**config.mk**
```make
export PLATFORM = ihp-sg13g2
export DESIGN_NAME = hermes_adc_scan
export DESIGN_NICKNAME = d
export VERILOG_FILES = /design/src/rtl/hermes_adc_scan.sv
export SDC_FILE = /design/constraint.sdc
export NUM_CORES = 1
export LEC_CHECK = 0
export ABC_AREA = 1
export ABC_CLOCK_PERIOD_IN_PS = 1550
export BUFFER_PORTS_ARGS = -buffer_cell sg13g2_buf_1
export CORE_MARGIN = 20
export CORE_UTILIZATION = 55
export DETAILED_ROUTE_END_ITERATION = 7
export PLACE_DENSITY = 0.84
export SYNTH_ARGS = -nofsm -noshare
export SYNTH_HDL_FRONTEND = slang
export SYNTH_SLANG_ARGS = --single-unit
export TNS_END_PERCENT = 1
```
**constraint.sdc**
```tcl
create_clock -name clock -period 1.55 [get_ports clock]
set_input_delay 0.0775 -clock clock [delete_from_list [all_inputs] [get_ports clock]]
set_output_delay 0.0775 -clock clock [all_outputs]
set_load 0.02 [all_outputs]
```
**src/rtl/hermes_adc_scan.sv**
```systemverilog
// hermes_adc_scan: round-robin SPI scanner for the ADC78H90 8-channel 12-bit ADC.
// Each 16-bit frame sends the channel pointer in bits [13:11]. The word returned in
// the same frame belongs to the address sent in the previous frame. A full sweep is
// copied to ain as one coherent snapshot, flagged by a one-cycle ain_valid pulse.
// Optional feature macro: ADC_PEAK_HOLD_EN (per-channel peak hold for channels set in
// PEAK_MASK, with a four-phase pk_detect_reset/pk_detect_ack handshake).
// Ports:
//   clock, reset_n        system clock, asynchronous active-low reset
//   scan_enable           level; high = sweep continuously
//   SCLK, nCS, MOSI       ADC serial clock, chip select (active low), control word out
//   MISO                  ADC conversion data in
//   ain[12*NUM_CH-1:0]    snapshot; channel i at [12i+11:12i]
//   ain_valid             one-cycle strobe when a new snapshot is on ain
//   pk_detect_reset       peak-interval restart request (level, synchronous to clock)
//   pk_detect_ack         acknowledge of pk_detect_reset
module hermes_adc_scan #(
    parameter int unsigned NUM_CH    = 6,
    parameter int unsigned SCLK_DIV  = 2,
    parameter logic [7:0]  PEAK_MASK = 8'b0000_0011
) (
    input  logic                  clock,
    input  logic                  reset_n,
    input  logic                  scan_enable,
    output logic                  SCLK,
    output logic                  nCS,
    output logic                  MOSI,
    input  logic                  MISO,
    output logic [12*NUM_CH-1:0]  ain,
    output logic                  ain_valid,
    input  logic                  pk_detect_reset,
    output logic                  pk_detect_ack
);

    localparam int unsigned PW = (NUM_CH > 1) ? $clog2(NUM_CH) : 1;
    localparam int unsigned DW = $clog2(2 * SCLK_DIV + 1);
    localparam int unsigned SW = 12;

    typedef enum logic [2:0] {
        S_IDLE,
        S_CS_HIGH,
        S_BIT_LO,
        S_BIT_HI,
        S_STORE
    } state_e;

    state_e             state_q, state_d;
    logic [DW-1:0]      div_q, div_d;
    logic [3:0]         bit_q, bit_d;
    logic [PW-1:0]      ptr_q, ptr_d;
    logic [PW-1:0]      prev_q, prev_d;
    logic               prev_vld_q, prev_vld_d;
    logic [SW-1:0]      shift_q, shift_d;
    logic               sclk_q, sclk_d;
    logic               ncs_q, ncs_d;
    logic               mosi_q, mosi_d;
    logic [12*NUM_CH-1:0] ain_q, ain_d;
    logic               ain_vld_q, ain_vld_d;
    logic [SW-1:0]      samp_q [NUM_CH];
    logic [SW-1:0]      samp_d [NUM_CH];
    logic [15:0]        ctrl_word;
    logic               wr_en;
    logic               snap;

    assign ctrl_word = {2'b00, 3'(ptr_q), 11'h000};

    // Frame sequencer: next state, bit/divider counters, pointer bookkeeping, pin levels
    always_comb begin
        state_d    = state_q;
        div_d      = div_q;
        bit_d      = bit_q;
        ptr_d      = ptr_q;
        prev_d     = prev_q;
        prev_vld_d = prev_vld_q;
        shift_d    = shift_q;
        wr_en      = 1'b0;
        snap       = 1'b0;
        unique case (state_q)
            S_IDLE: begin
                if (scan_enable) begin
                    state_d    = S_CS_HIGH;
                    div_d      = '0;
                    ptr_d      = '0;
                    prev_vld_d = 1'b0;
                end
            end
            S_CS_HIGH: begin
                if (div_q == DW'(2 * SCLK_DIV - 1)) begin
                    state_d = S_BIT_LO;
                    div_d   = '0;
                    bit_d   = '0;
                end else begin
                    div_d = div_q + DW'(1);
                end
            end
            S_BIT_LO: begin
                if (div_q == DW'(SCLK_DIV - 1)) begin
                    state_d = S_BIT_HI;
                    div_d   = '0;
                end else begin
                    div_d = div_q + DW'(1);
                end
            end
            S_BIT_HI: begin
                if (div_q == DW'(SCLK_DIV - 1)) begin
                    // Only the low 12 received bits survive; the 4 leading zeros shift out.
                    shift_d = {shift_q[SW-2:0], MISO};
                    div_d   = '0;
                    if (bit_q == 4'd15) begin
                        state_d = S_STORE;
                    end else begin
                        state_d = S_BIT_LO;
                        bit_d   = bit_q + 4'd1;
                    end
                end else begin
                    div_d = div_q + DW'(1);
                end
            end
            S_STORE: begin
                // Returned data belongs to the previous frame's address.
                wr_en      = prev_vld_q;
                snap       = prev_vld_q && (prev_q == PW'(NUM_CH - 1));
                prev_vld_d = 1'b1;
                prev_d     = ptr_q;
                ptr_d      = (ptr_q == PW'(NUM_CH - 1)) ? '0 : ptr_q + PW'(1);
                div_d      = '0;
                state_d    = scan_enable ? S_CS_HIGH : S_IDLE;
            end
            default: state_d = S_IDLE;
        endcase

        sclk_d = (state_d == S_BIT_HI);
        ncs_d  = !((state_d == S_BIT_LO) || (state_d == S_BIT_HI));
        mosi_d = ncs_d ? 1'b0 : ctrl_word[4'd15 - bit_d];
    end

    // Per-channel sample registers
    always_comb begin
        for (int i = 0; i < NUM_CH; i++) begin
            samp_d[i] = samp_q[i];
            if (wr_en && (prev_q == PW'(i))) begin
                samp_d[i] = shift_q;
            end
        end
    end

`ifdef ADC_PEAK_HOLD_EN
    logic [SW-1:0] peak_q [NUM_CH];
    logic [SW-1:0] peak_d [NUM_CH];
    logic          ack_q, ack_d;
    logic          reload;

    // Peak tracking; a handshake reload at a snapshot overrides the running max
    always_comb begin
        reload = snap && pk_detect_reset && !ack_q;
        for (int i = 0; i < NUM_CH; i++) begin
            peak_d[i] = peak_q[i];
            if (PEAK_MASK[i]) begin
                if (reload) begin
                    peak_d[i] = samp_d[i];
                end else if (wr_en && (prev_q == PW'(i)) && (shift_q > peak_q[i])) begin
                    peak_d[i] = shift_q;
                end
            end
        end
        ack_d = ack_q;
        if (reload) begin
            ack_d = 1'b1;
        end else if (ack_q && !pk_detect_reset) begin
            ack_d = 1'b0;
        end
        ain_d = ain_q;
        if (snap) begin
            for (int i = 0; i < NUM_CH; i++) begin
                ain_d[12*i +: 12] = PEAK_MASK[i] ? peak_d[i] : samp_d[i];
            end
        end
    end

    always_ff @(posedge clock or negedge reset_n) begin
        if (!reset_n) begin
            for (int i = 0; i < NUM_CH; i++) begin
                peak_q[i] <= '0;
            end
            ack_q <= 1'b0;
        end else begin
            for (int i = 0; i < NUM_CH; i++) begin
                peak_q[i] <= peak_d[i];
            end
            ack_q <= ack_d;
        end
    end

    assign pk_detect_ack = ack_q;
`else
    logic unused_pk;

    // Snapshot of raw samples
    always_comb begin
        ain_d = ain_q;
        if (snap) begin
            for (int i = 0; i < NUM_CH; i++) begin
                ain_d[12*i +: 12] = samp_d[i];
            end
        end
    end

    assign unused_pk     = pk_detect_reset ^ PEAK_MASK[0];
    assign pk_detect_ack = 1'b0;
`endif

    assign ain_vld_d = snap;

    // State and datapath registers
    always_ff @(posedge clock or negedge reset_n) begin
        if (!reset_n) begin
            state_q    <= S_IDLE;
            div_q      <= '0;
            bit_q      <= '0;
            ptr_q      <= '0;
            prev_q     <= '0;
            prev_vld_q <= 1'b0;
            shift_q    <= '0;
            sclk_q     <= 1'b0;
            ncs_q      <= 1'b1;
            mosi_q     <= 1'b0;
            ain_q      <= '0;
            ain_vld_q  <= 1'b0;
            for (int i = 0; i < NUM_CH; i++) begin
                samp_q[i] <= '0;
            end
        end else begin
            state_q    <= state_d;
            div_q      <= div_d;
            bit_q      <= bit_d;
            ptr_q      <= ptr_d;
            prev_q     <= prev_d;
            prev_vld_q <= prev_vld_d;
            shift_q    <= shift_d;
            sclk_q     <= sclk_d;
            ncs_q      <= ncs_d;
            mosi_q     <= mosi_d;
            ain_q      <= ain_d;
            ain_vld_q  <= ain_vld_d;
            for (int i = 0; i < NUM_CH; i++) begin
                samp_q[i] <= samp_d[i];
            end
        end
    end

    assign SCLK      = sclk_q;
    assign nCS       = ncs_q;
    assign MOSI      = mosi_q;
    assign ain       = ain_q;
    assign ain_valid = ain_vld_q;

endmodule

```
---- After elaboration in Yosys (flattened, before gate mapping) ----
Index checks and enable logic that the tools add are counted.
operators by class
  $add $sub $neg .......................... 4
  order comparisons ....................... 1
  equality and inequality tests ........... 16
  multiplexer cells ....................... 30
  reduce and logical (&&, ||, !) cells .... 17
operator list
  kind                                                         number
  2-to-1 mux 12 bit                                            6
  2-to-1 mux 3 bit                                             9
  == test 3 x 2 -> 1 bit (second input constant)               7
  one-hot mux 3 bit (5 select lines)                           1
  == test 3 bit (second input constant)                        4
  2-to-1 mux 4 bit                                             3
  one-hot mux 3 bit (4 select lines)                           1
  == test 3 x 1 -> 1 bit (second input constant)               3
  one-hot mux 4 bit (2 select lines)                           1
  logical AND 1 bit                                            7
  adder 3 x 1 -> 3 bit (second input constant)                 2
  zero test 3 bit                                              2
  2-to-1 mux 1 bit                                             6
  one-hot mux 3 bit (2 select lines)                           1
  AND reduction 2 bit                                          3
  less-than comparator 4 x 5 -> 1 bit (second input constant)  1
  adder 4 x 1 -> 4 bit (second input constant)                 1
  binary-select mux 1 bit (select 4 bit)                       1
  == test 4 bit (second input constant)                        1
  nonzero test 4 bit                                           1
  subtractor 4 bit (first input constant)                      1
  inequality test 2 bit (second input constant)                1
  one-hot mux 1 bit (2 select lines)                           1
  nonzero test 2 bit                                           1
  3 further kinds                                              3
storage, ports and cells
  register bits ........................... 177

---- Depth between registers and ports, before layout ----
Gate-level depths: netlist (run 1).
  depth after elaboration ................. 8
  depth in mapped cells ................... 10
  mapped depth without buffers ............ 9

---- Worst setup path before layout (run 1) ----
Ideal clock, no wire load.
  path type ............................... register to register
  start ................................... reg state_q[1]
  end ..................................... reg ain_q[10] (netlist: ain[10])
  setup time .............................. 0.122 ns
  data arrival time ....................... 1.098 ns
  data required time ...................... 1.428 ns
  path slack .............................. 0.330 ns
  stages on the path, launching flop included .. 9
  buffers on the path ..................... 2
  clock period less this slack ............ 1.220 ns
  path through ............................ dfrbpq_1 nor2_2 nand2_2 inv_1 and3_1 and2_1 buf_2 buf_2 mux2_1
on the way
  longest elaborated chain between the ends .. 4
ends and longest elaborated chain
  what                      line  source
  start: declaration        46    state_e state_q, state_d;
  start signal: assignment  232   state_q <= state_d;
  == test 3 bit *           77    unique case (state_q)
  2-to-1 mux 1 bit          77
  logical AND 1 bit         140   if (wr_en && (prev_q == PW'(i))) begin
  2-to-1 mux 12 bit         140
  end signal: assignment    242   ain_q <= ain_d;
  end: declaration          56    logic [12*NUM_CH-1:0] ain_q, ain_d;
Every way passes the cells marked *; elsewhere a longest branch is shown, timed or not.
A chain may end at the register's enable or synchronous reset.

==> results of run 1 <==
## how the worst min path moves through the flow
stage | startpoint | to | cells past startpoint
after global routing | reset_n | ain[61]$_DFFE_PN0P_ | 2
after floorplan | reset_n | MOSI$_DFF_PN0_ | 0
after global placement | MISO | shift_q[0]$_DFFE_PN0P_ | 3
after detailed placement | MISO | shift_q[0]$_DFFE_PN0P_ | 3
after CTS | reset_n | ain[61]$_DFFE_PN0P_ | 2
final | reset_n | ain[61]$_DFFE_PN0P_ | 2
## per-layer routing
| layer | vias to the layer above | track usage, % | wire, µm |
|---|---|---|---|
| Metal4 | 6 | 0.2256 | 906 |
| Metal5 | - | 0 | 32 |
| Metal2 | 2390 | 24.52 | 13330 |
| Metal1 | 2477 | - | - |
| Metal3 | 184 | 12.43 | 9315 |
## sequential cells by signal, indices dropped and copies added, names as in the netlist
register,cells
ain_valid,1
SCLK,1
MOSI,1
state_q,3
nCS,1
prev_q,3
shift_q,12
prev_vld_q,1
bit_q,4
ain,72
samp_q,60
div_q,3
ptr_q,3
## synth_stat cells, drive strengths merged
cell / number
inv: 71
and3: 1
a21oi: 5
nor2: 15
tielo: 1
nand2: 144
o21ai: 118
nand3: 12
nor3: 3
a21o: 2
nand2b: 4
a22oi: 1
buf: 29
nor2b: 3
nand4: 1
dfrbpq: 165
mux2: 36
and2: 2
## cells by family after synthesis
kind of cell / after synthesis
simple gates: 185
flops: 165
compound gates: 126
buf+inv: 100
mux: 36
other cells: 1
## where the power goes
| group | switching (W) | total [W] | internal [W] |
|---|---|---|---|
| sequential | 0.00000912 | 0.00576 | 0.00575 |
| combinational | 0.0000925 | 0.000114 | 0.0000213 |
| clock | 0.00141 | 0.00448 | 0.00307 |
## stage by stage
stage	utilization (%)	setup slack, ns	TNS, ns
2_1_floorplan	-	0.3304	0
3_5_place_dp	60.71	0.1117	0
6_report	68.24	0.08881	0
3_3_place_gp	60.71	0.1739	0
4_1_cts	68.07	0.05628	0
5_1_grt	68.24	-0.02255	-0.06702
## cell type report
type	instances	area share, %
sequential	165	55.78
multi-input combinational	347	22.40
clock buffer	49	10.38
timing repair buffer	158	8.401
inverter	71	2.805
clock inverter	5	0.1878
tie	1	0.05008
## repair_timing
| item | in CTS | in global routing |
|---|---|---|
| endpoints found under the setup margin | 0 | 34 |
| hold endpoints to repair | 2 | 0 |
| resized for setup | 0 | 6 |
| hold buffers | 2 | 0 |
| setup buffers | 0 | 3 |
## critical path, delay by kind of cell, from the launching register on
kind	cells	cell delay, ns
AO/OA/AOI/OAI	2	0.24
flip-flops	1	0.22
AND/OR/NAND/NOR	6	0.71
buffers and inverters	1	0.16
==> flow_summary.rst, run 1 <==
.. list-table::
   :header-rows: 1

   * - Metric
     - Value
   * - Post-route DRC
     - 0
   * - Count of nets left with antenna violations after detail routing
     - 0
   * - Total power draw
     - roughly 0.010 W
   * - CTS Buf Count
     - 49
   * - Routed wire per std cell
     - roughly 30 µm
   * - Initial antenna violation count
     - 0
   * - Number of global-route vias before repair
     - 5,037
   * - Initial core utilization
     - between 50 and 60%
   * - Total nets after synthesis
     - approximately 620
   * - Clock tree from TritonCTS
     - done
   * - Worst Setup Start Kind
     - flop
   * - Main combinational cell family by area after synthesis
     - simple AND/OR/NAND/NOR gates
   * - Mapped Cells
     - around 610
   * - Number of cells in the finished layout apart from fillers
     - about 800
   * - Share of final-layout standard cells stronger than drive strength 1
     - 10.80%
   * - Count of boundary I/O pins
     - roughly 80
   * - Max_cap viols
     - 0
   * - Sequence of cells on the critical path
     - nor2_2 > nand2_2 > nor3_2 > and2_2 > nand2_2 > buf_1 > o21ai_1 > nand2_1 > o21ai_1
   * - Post-CTS clock slew at the launch and capture registers of the worst setup and hold paths
     - around 0.030 ns
   * - Later-pin clock latency in the skew report
     - ~0.37 ns
   * - Achievable Freq
     - about 680 MHz
   * - Violations in the final reports
     - fanout limit
   * - Slowest stage delay, CP
     - approximately 0.22 ns
   * - Run status
     - finished, violations left
   * - Clock Tree Root
     - sg13g2_buf_8
   * - Fraction of synthesized cell area in xor and xnor cells
     - 0%
   * - Arrival @ worst endpoint
     - around 1.7 ns
   * - First-pass GRT wire length
     - 36,230 µm
   * - Avg Vias per Cell
     - 6.353
   * - I/O Buffers
     - 79
   * - Classification of the worst setup path
     - flop to flop
   * - Leading area contributor after synthesis
     - sg13g2_dfrbpq_1
   * - Mux share of post-synthesis cell area
     - ~5.4%
   * - DR pass1 iterations
     - 5
   * - Worst slack on hold paths
     - 0.2238 ns
   * - Deepest clock path buffer count
     - 3
   * - Max VDD drop
     - between 15,000 and 20,000 µV
   * - Post-layout minimum cycle time
     - 1.461 ns
   * - Area of the mapped netlist
     - ~12,000 µm²
   * - Total of flip-flops plus latches after synthesis
     - 165
   * - CP required
     - 1.78 ns
   * - Worst min-delay path category
     - input port to async pin
   * - Sequential-to-total area share from yosys stat
     - about two thirds
   * - Via count
     - approximately 5,100
   * - Synth area leaders
     - sg13g2_dfrbpq_1 67%, sg13g2_o21ai_1 8.8%, sg13g2_nand2_1 8.3%
   * - Worst-margin pin slew
     - around 0.25 ns
   * - Filler cell count in the final layout
     - 890
   * - Yosys warning count
     - 1
   * - P&R area growth vs syn
     - 19.64%
   * - Placed Instance Area
     - about 13,000 µm²
   * - # placed instances
     - approximately 740
   * - Cell with the largest stage delay on the worst path
     - sg13g2_dfrbpq_1
   * - Final global-route overflow total
     - 0
   * - Worst Reg-to-Reg Cells
     - 9
   * - CORE AREA
     - 21,240 µm²
   * - Total Die Area
     - roughly 35,000 µm²
   * - Die width
     - roughly 190 µm
   * - Final cell area excluding filler cells
     - 14,490 µm²
   * - Final critical-path share of the clock period
     - between 90 and 100%
   * - Worst setup path startpoint
     - state_q[1]$_DFF_PN0_
   * - Finish-stage setup viols
     - 0
   * - Leakage power
     - around 540 nW
   * - Simple logic cell fraction of the synthesized area
     - around an eighth
   * - Commonest non-fill, non-tap cells in the layout
     - 165 x sg13g2_dfrbpq_1, 141 x sg13g2_buf_1, 138 x sg13g2_nand2_1
   * - Max Fanout on Critical Path
     - 7
   * - Per-instance average area after synthesis
     - just under 20 µm²
   * - Number of tap cells added at floorplan
     - 0
   * - Global placement routability congestion
     - approximately 0.54
   * - Overall global routing resource usage
     - 8.933%
   * - Max-fanout violation count
     - 1
   * - Cell variety after synth
     - 26
   * - Pin count of the biggest net entering global routing
     - 17
   * - Unrepaired setup endpoints after global routing
     - true
   * - Die Height
     - about 190 µm
   * - CTS HTree Levels
     - 5
   * - Most common library cell in the layout ignoring fill and taps
     - sg13g2_dfrbpq_1
   * - Power per standard cell area
     - 714.1 nW/µm²
   * - Initial DRC Count
     - 241
   * - Clock tree skew after final layout
     - 0.008973 ns
   * - Rows
     - 38
   * - Hold Violations, Final
     - 0
   * - Max-slew violation total from the final report
     - 0
   * - Multi-input combinational cell area
     - 3246 µm²
   * - Endpoint of the worst register-to-register path
     - ain[38]$_DFFE_PN0P_
   * - Worst setup endpoint
     - ain[38]$_DFFE_PN0P_
   * - Type of element capturing the critical path
     - flop
   * - Flip-flop and latch area
     - about 8100 µm²
   * - Share of the synthesized area in the top cell type
     - between 60% and 70%
   * - Max transition margin
     - between 90% and 100%
   * - Number of nets in the finished design
     - around 800
   * - Sink count of the clock tree
     - around 170
   * - Detailed-placement wirelength estimate
     - 15,860 µm
   * - Ant. Diodes
     - 0
   * - Flop2flop setup slack
     - approximately 0.089 ns
   * - Final WL
     - about 24,000 µm
   * - Compound-cell area share of the yosys netlist
     - a little under a tenth
   * - Startpoint of the worst-slack reg-to-reg timing path
     - state_q[1]$_DFF_PN0_
Power figures use the tool's default switching activity.
==> run 2: changes to the inputs <==
--- a/config.mk
+++ b/config.mk
@@ -9,9 +9,9 @@
 export ABC_CLOCK_PERIOD_IN_PS = 1550
 export BUFFER_PORTS_ARGS = -buffer_cell sg13g2_buf_1
 export CORE_MARGIN = 20
-export CORE_UTILIZATION = 55
+export CORE_UTILIZATION = 56
 export DETAILED_ROUTE_END_ITERATION = 7
-export PLACE_DENSITY = 0.84
+export PLACE_DENSITY = 0.85
 export SYNTH_ARGS = -nofsm -noshare
 export SYNTH_HDL_FRONTEND = slang
 export SYNTH_SLANG_ARGS = --single-unit
==> flow_summary.rst, run 2 (synthesized netlist as in run 1, its figures left out) <==
.. list-table::
   :header-rows: 1

   * - Metric
     - Value
   * - Run status
     - finished, violations left
   * - Violations in the final reports
     - fanout limit
   * - Clock tree from TritonCTS
     - done
   * - Final cell area excluding filler cells
     - between 10,000 and 15,000 µm²
   * - Number of buffers and inverters on the critical path
     - 3
   * - CTS HTree Levels
     - 5
   * - Max VDD drop
     - 12,980 µV
   * - Avg Vias per Cell
     - 6.161
   * - Flop2flop setup slack
     - around 0.12 ns
   * - Share of final-layout standard cells stronger than drive strength 1
     - a little over a tenth
   * - Achievable Freq
     - 698.1 MHz
   * - First-pass GRT wire length
     - roughly 35,000 µm
   * - Max Fanout on Critical Path
     - 8
   * - Initial antenna violation count
     - 0
   * - Deepest clock path buffer count
     - 3
   * - Count of nets left with antenna violations after detail routing
     - 0
   * - Arrival @ worst endpoint
     - roughly 1.7 ns
   * - Post-route DRC
     - 0
   * - Clock Tree Root
     - sg13g2_buf_8
   * - Worst slack on hold paths
     - between 0.2 and 0.3 ns
   * - Number of cells in the finished layout apart from fillers
     - a little under 800
   * - Max_cap viols
     - 0
   * - Worst-margin pin slew
     - approximately 0.24 ns
   * - Count of boundary I/O pins
     - between 80 and 90
   * - Die Height
     - 187.1 µm
   * - Via count
     - about 4,900
   * - Worst Setup Start Kind
     - flop
   * - Total Die Area
     - ~35,000 µm²
   * - Routed wl Metal4
     - between 700 and 800 µm
   * - Detailed-placement wirelength estimate
     - 15,360 µm
   * - Worst min-delay path category
     - input port to flop
   * - Finish-stage setup viols
     - 0
   * - I/O Buffers
     - 79
   * - Later-pin clock latency in the skew report
     - ~0.36 ns
   * - Total Neg Setup Slack
     - 0 ns
   * - Clock tree skew after final layout
     - approximately 0.0064 ns
   * - Slowest stage delay, CP
     - around 0.22 ns
   * - Type of element capturing the critical path
     - flop
   * - Post-route Metal2 wirelength
     - around 12,000 µm
   * - Final WL
     - around 22,000 µm
   * - Most common library cell in the layout ignoring fill and taps
     - sg13g2_dfrbpq_1
   * - CORE AREA
     - 21,100 µm²
   * - Global placement routability congestion
     - approximately 0.52
   * - Gate family responsible for the most delay along the worst path
     - simple AND/OR/NAND/NOR gates
   * - Hold Violations, Final
     - 0
   * - Initial DRC Count
     - ~280
   * - Classification of the worst setup path
     - flop to flop
   * - Sink count of the clock tree
     - ~170
   * - CP required
     - around 1.8 ns
   * - Power per standard cell area
     - between 700 and 800 nW/µm²
   * - P&R area growth vs syn
     - 19.85%
   * - Post-layout minimum cycle time
     - between 1 and 1.5 ns
   * - Post-CTS clock slew at the launch and capture registers of the worst setup and hold paths
     - approximately 0.03 ns
   * - CTS Buf Count
     - slightly below 50
   * - # placed instances
     - about 740
   * - Leakage power
     - ~530 nW
   * - Commonest non-fill, non-tap cells in the layout
     - 165 x sg13g2_dfrbpq_1, 138 x sg13g2_nand2_1, 136 x sg13g2_buf_1
   * - Overall global routing resource usage
     - under 10%
   * - Initial core utilization
     - between 50% and 60%
   * - Number of global-route vias before repair
     - between 5,000 and 6,000
   * - Routed wire per std cell
     - about 28 µm
   * - Placed Instance Area
     - 12,930 µm²
   * - Rows
     - 38
   * - Max transition margin
     - around nine tenths
   * - Metal3 wire length
     - 9718 µm
   * - Number of tap cells added at floorplan
     - 0
   * - Unrepaired setup endpoints after global routing
     - false
   * - Die width
     - 187.1 µm
   * - Final global-route overflow total
     - 0
   * - Ant. Diodes
     - 0
   * - Pin count of the biggest net entering global routing
     - 17
   * - Number of nets in the finished design
     - 796
   * - Total power draw
     - 0.01033 W
   * - Cell with the largest stage delay on the worst path
     - sg13g2_dfrbpq_1
   * - Final critical-path share of the clock period
     - between 90 and 100%
   * - Max-fanout violation count
     - 1
   * - DR pass1 iterations
     - 4
   * - Max-slew violation total from the final report
     - 0
   * - Max reg flops
     - 72
   * - Sequence of cells on the critical path
     - nor2_2 > nand2_2 > inv_1 > and3_1 > and2_1 > buf_8 > buf_1 > mux2_1
-- run 2: cell types whose count changed in the layout (fill, tap and decap cells not counted) --
| cell | previous run | this run |
|---|---|---|
| sg13g2_inv_2 | 11 | 10 |
| sg13g2_buf_8 | 34 | 36 |
| sg13g2_dlygate4sd3_1 | 2 | 3 |
| sg13g2_buf_1 | 141 | 136 |
| sg13g2_inv_1 | 65 | 66 |
-- run 2: per-layer routing --
metal | vias to the layer above | track usage [%] | part of all wire, %
Metal5 | - | 0 | 0.10
Metal4 | 2 | 0.01297 | 3.3
Metal3 | 118 | 13.77 | 43
Metal2 | 2298 | 22.16 | 53
Metal1 | 2474 | - | -
-- run 2: final timing paths --
check / startpoint / cells after the start / endpoint
min in group asynchronous: reset_n / 2 / ain[53]$_DFFE_PN0P_
max: state_q[1]$_DFF_PN0_ / 8 / ain[49]$_DFFE_PN0P_
max in group asynchronous: reset_n / 5 / ain[44]$_DFFE_PN0P_
max reg2reg: state_q[1]$_DFF_PN0_ / 8 / ain[49]$_DFFE_PN0P_
min reg2reg: shift_q[11]$_DFFE_PN0P_ / 2 / ain[71]$_DFFE_PN0P_
min: MISO / 4 / shift_q[0]$_DFFE_PN0P_
-- run 2: report_power, final --
part / internal (W) / switching (W)
clock: 0.00307 / 0.00139
combinational: 0.0000265 / 0.0000938
sequential: 0.00575 / 0.00000933
-- run 2: area by class of cell --
cell class	instances	area [µm²]
clock buffers	49	1504
flip-flops and latches	165	8083
clock inverters	5	27.22
repair buffers	156	1245
tie cells	1	7.258
fillers	859	6581
multi-input cells	347	3246
inverters	71	404.6
-- run 2: metrics by stage --
step / utilization (%) / worst slack (ns)
2_1_floorplan: - / 0.3304
3_3_place_gp: 61.27 / 0.1675
3_5_place_dp: 61.31 / 0.1307
4_1_cts: 68.80 / 0.1237
5_1_grt: 68.81 / 0.02517
6_report: 68.81 / 0.1176
-- run 2: what timing repair did --
item | 4_1_cts | 5_1_grt
setup buffers | 0 | 0
endpoints found under the setup margin | 0 | 1
resized for setup | 0 | 1
hold endpoints to repair | 3 | 0
hold buffers | 3 | 0
-- run 2: worst reg2reg max path, stage delays in order (launching register included) --
cell and delay (ns):
sg13g2_dfrbpq_1 0.22, sg13g2_nor2_2 0.10, sg13g2_nand2_2 0.08, sg13g2_inv_1 0.08, sg13g2_and3_1 0.15, sg13g2_and2_1 0.16
sg13g2_buf_8 0.11, sg13g2_buf_1 0.20, sg13g2_mux2_1 0.21
==> run 3: changes to the inputs <==
--- a/config.mk
+++ b/config.mk
@@ -8,9 +8,10 @@
 export ABC_AREA = 1
 export ABC_CLOCK_PERIOD_IN_PS = 1550
 export BUFFER_PORTS_ARGS = -buffer_cell sg13g2_buf_1
-export CORE_MARGIN = 20
+export CORE_ASPECT_RATIO = 2
 export CORE_UTILIZATION = 56
 export DETAILED_ROUTE_END_ITERATION = 7
+export GPL_TIMING_DRIVEN = 0
 export PLACE_DENSITY = 0.85
 export SYNTH_ARGS = -nofsm -noshare
 export SYNTH_HDL_FRONTEND = slang
==> flow_summary.rst, run 3 (synthesized netlist as in run 1, its figures left out) <==
.. list-table::
   :header-rows: 1

   * - Metric
     - Value
   * - Clock tree skew after final layout
     - roughly 0.0072 ns
   * - Clock tree from TritonCTS
     - done
   * - P&R area growth vs syn
     - 22.20%
   * - Core utilization of the finished layout
     - about 70%
   * - First-pass GRT wire length
     - 38,560 µm
   * - Overall global routing resource usage
     - 10.38%
   * - Internal power consumption
     - 0.008835 W
   * - Ant. Diodes
     - 0
   * - Fraction of power consumed by sequential logic
     - 55.7%
   * - Total power draw
     - 0.01034 W
   * - Number of nets in the finished design
     - approximately 810
   * - Number of tap cells added at floorplan
     - 0
   * - Sink count of the clock tree
     - between 150 and 200
   * - Global placement routability congestion
     - between 0.4 and 0.5
   * - Post-CTS clock slew at the launch and capture registers of the worst setup and hold paths
     - roughly 0.030 ns
   * - Endpoint of the worst register-to-register path
     - ain[14]$_DFFE_PN0P_
   * - Share of final-layout standard cells stronger than drive strength 1
     - a little over an eighth
   * - Run status
     - finished, violations left
   * - Classification of the worst setup path
     - flop to flop
   * - Hold Violations, Final
     - 0
   * - Die Height
     - around 240 µm
   * - Detailed-placement wirelength estimate
     - around 17,000 µm
   * - Number of global-route vias before repair
     - approximately 5,300
   * - Type of element capturing the critical path
     - flop
   * - Worst Reg-to-Reg Cells
     - 10
   * - Combinational power share
     - 1.2%
   * - Most common library cell in the layout ignoring fill and taps
     - sg13g2_dfrbpq_1
   * - Worst-margin pin slew
     - about 0.26 ns
   * - Max-fanout violation count
     - 1
   * - Violations in the final reports
     - fanout limit
   * - Max transition margin
     - between 80% and 90%
   * - Number of cells in the finished layout apart from fillers
     - ~810
   * - Flop2flop setup slack
     - 0.001 ns
   * - I/O Buffers
     - about 80
   * - Final WL
     - between 20,000 and 30,000 µm
   * - Later-pin clock latency in the skew report
     - about 0.37 ns
   * - Unrepaired setup endpoints after global routing
     - true
   * - CTS Buf Count
     - between 40 and 50
   * - Initial DRC Count
     - 465
   * - Post-layout minimum cycle time
     - approximately 1.5 ns
   * - Count of nets left with antenna violations after detail routing
     - 0
   * - Rows
     - 54
   * - DR pass1 iterations
     - 5
   * - Commonest non-fill, non-tap cells in the layout
     - 164 x sg13g2_dfrbpq_1, 138 x sg13g2_nand2_1, 135 x sg13g2_buf_1
   * - Deepest clock path buffer count
     - 3
   * - Power spent charging and discharging nets
     - around 0.0015 W
   * - Arrival @ worst endpoint
     - 1.80 ns
   * - Total Neg Setup Slack
     - 0 ns
   * - Filler cell count in the final layout
     - about 860
   * - Pin count of the biggest net entering global routing
     - 17
   * - # placed instances
     - around 740
   * - Count of boundary I/O pins
     - between 80 and 90
   * - Gate family responsible for the most delay along the worst path
     - buffers and inverters
   * - Avg Vias per Cell
     - between 6 and 7
   * - Post-route DRC
     - 0
   * - Leakage power
     - around 520 nW
   * - Total Die Area
     - roughly 34,000 µm²
   * - Max reg flops
     - 72
   * - Startpoint of the worst-slack reg-to-reg timing path
     - state_q[1]$_DFF_PN0_
   * - Initial antenna violation count
     - 0
   * - Worst slack on hold paths
     - 0.09559 ns
   * - Max_cap viols
     - 0
   * - CP required
     - 1.80 ns
   * - Power share of the clock group
     - roughly 43%
   * - CTS HTree Levels
     - 5
   * - Clock Tree Root
     - sg13g2_buf_8
   * - Net Sw Frac
     - about 15%
   * - Slowest stage delay, CP
     - 0.21 ns
   * - Final global-route overflow total
     - 0
   * - Routed wire per std cell
     - between 30 and 40 µm
   * - Die width
     - between 100 and 150 µm
   * - Initial core utilization
     - 57.24%
   * - Max-slew violation total from the final report
     - 0
   * - Max VDD drop
     - 7399 µV
   * - Cell with the largest stage delay on the worst path
     - sg13g2_dfrbpq_2
   * - Final critical-path share of the clock period
     - ~100%
   * - Worst min-delay path category
     - input port to async pin
   * - Number of buffers and inverters on the critical path
     - 4
   * - Max Fanout on Critical Path
     - 8
   * - Power per standard cell area
     - about 700 nW/µm²
   * - CORE AREA
     - around 21,000 µm²
   * - Finish-stage setup viols
     - 0
   * - Achievable Freq
     - 645.6 MHz
   * - Worst Setup Start Kind
     - flop
   * - Sequence of cells on the critical path
     - nor2_2 > nand2_2 > buf_2 > nor3_2 > buf_1 > nand2_2 > buf_2 > buf_1 > o21ai_1 > mux2_1
   * - Via count
     - about 5,400
## run 3: how the worst max path moves through the flow
stage / from / end / slack, ns / cells after the start
floorplan: state_q[1]$_DFF_PN0_ / ain[10]$_DFFE_PN0P_ / 0.33 / 8
global placement: reset_n / ain[65]$_DFFE_PN0P_ / -2.37 / 1
detailed placement: state_q[1]$_DFF_PN0_ / ain[47]$_DFFE_PN0P_ / -0.36 / 12
CTS: state_q[1]$_DFF_PN0_ / ain[56]$_DFFE_PN0P_ / 0.01 / 11
global route: state_q[1]$_DFF_PN0_ / ain[22]$_DFFE_PN0P_ / -0.08 / 10
finish: state_q[1]$_DFF_PN0_ / ain[14]$_DFFE_PN0P_ / 0.001 / 10
## run 3: layout make-up
type,count,area (µm²),share of cell area (%)
Tie cell,1,7.258,0.04903
Clock buffer,49,1504,10.16
Timing Repair Buffer,145,1154,7.796
Sequential cell,165,8085,54.62
Inverter,71,406.4,2.746
Multi-Input combinational cell,347,3246,21.93
Clock inverter,5,27.22,0.1839
Buffer,29,372.0,2.513
## run 3: power by group through the flow
stage / clock network [W] / logic (W) / registers, W
after detailed placement: 0 / 0.000113 / 0.00580
after CTS: 0.00446 / 0.000118 / 0.00576
after global routing: 0.00466 / 0.000128 / 0.00575
after global placement: 0 / 0.0000884 / 0.00586
final: 0.00447 / 0.000119 / 0.00576
after floorplan: 0 / 0.0000197 / 0.00580
## run 3: repair_timing
action                                  in CTS  in global routing
hold buffers                                 2                  0
gates resized for setup                      7                 17
gates cloned                                 0                  0
hold endpoints to repair                     3                  0
pin swaps                                    3                  8
setup buffers                                8                  3
endpoints found under the setup margin      68                 59
## run 3: per-layer routing
metal   up-vias  track usage [%]  wire, µm
Metal2     2562            29.42     13490
Metal5        -                0         6
Metal1     2517                -         -
Metal4        3           0.6359      2115
Metal3      318            13.59      9635
## run 3: stage by stage
step,instance area [µm²],setup WS (ns)
finish,14800,0.0009973
CTS,14710,0.01107
floorplan,12110,0.3304
detailed placement,13060,-0.3611
global placement,12690,-2.370
global route,14800,-0.07892
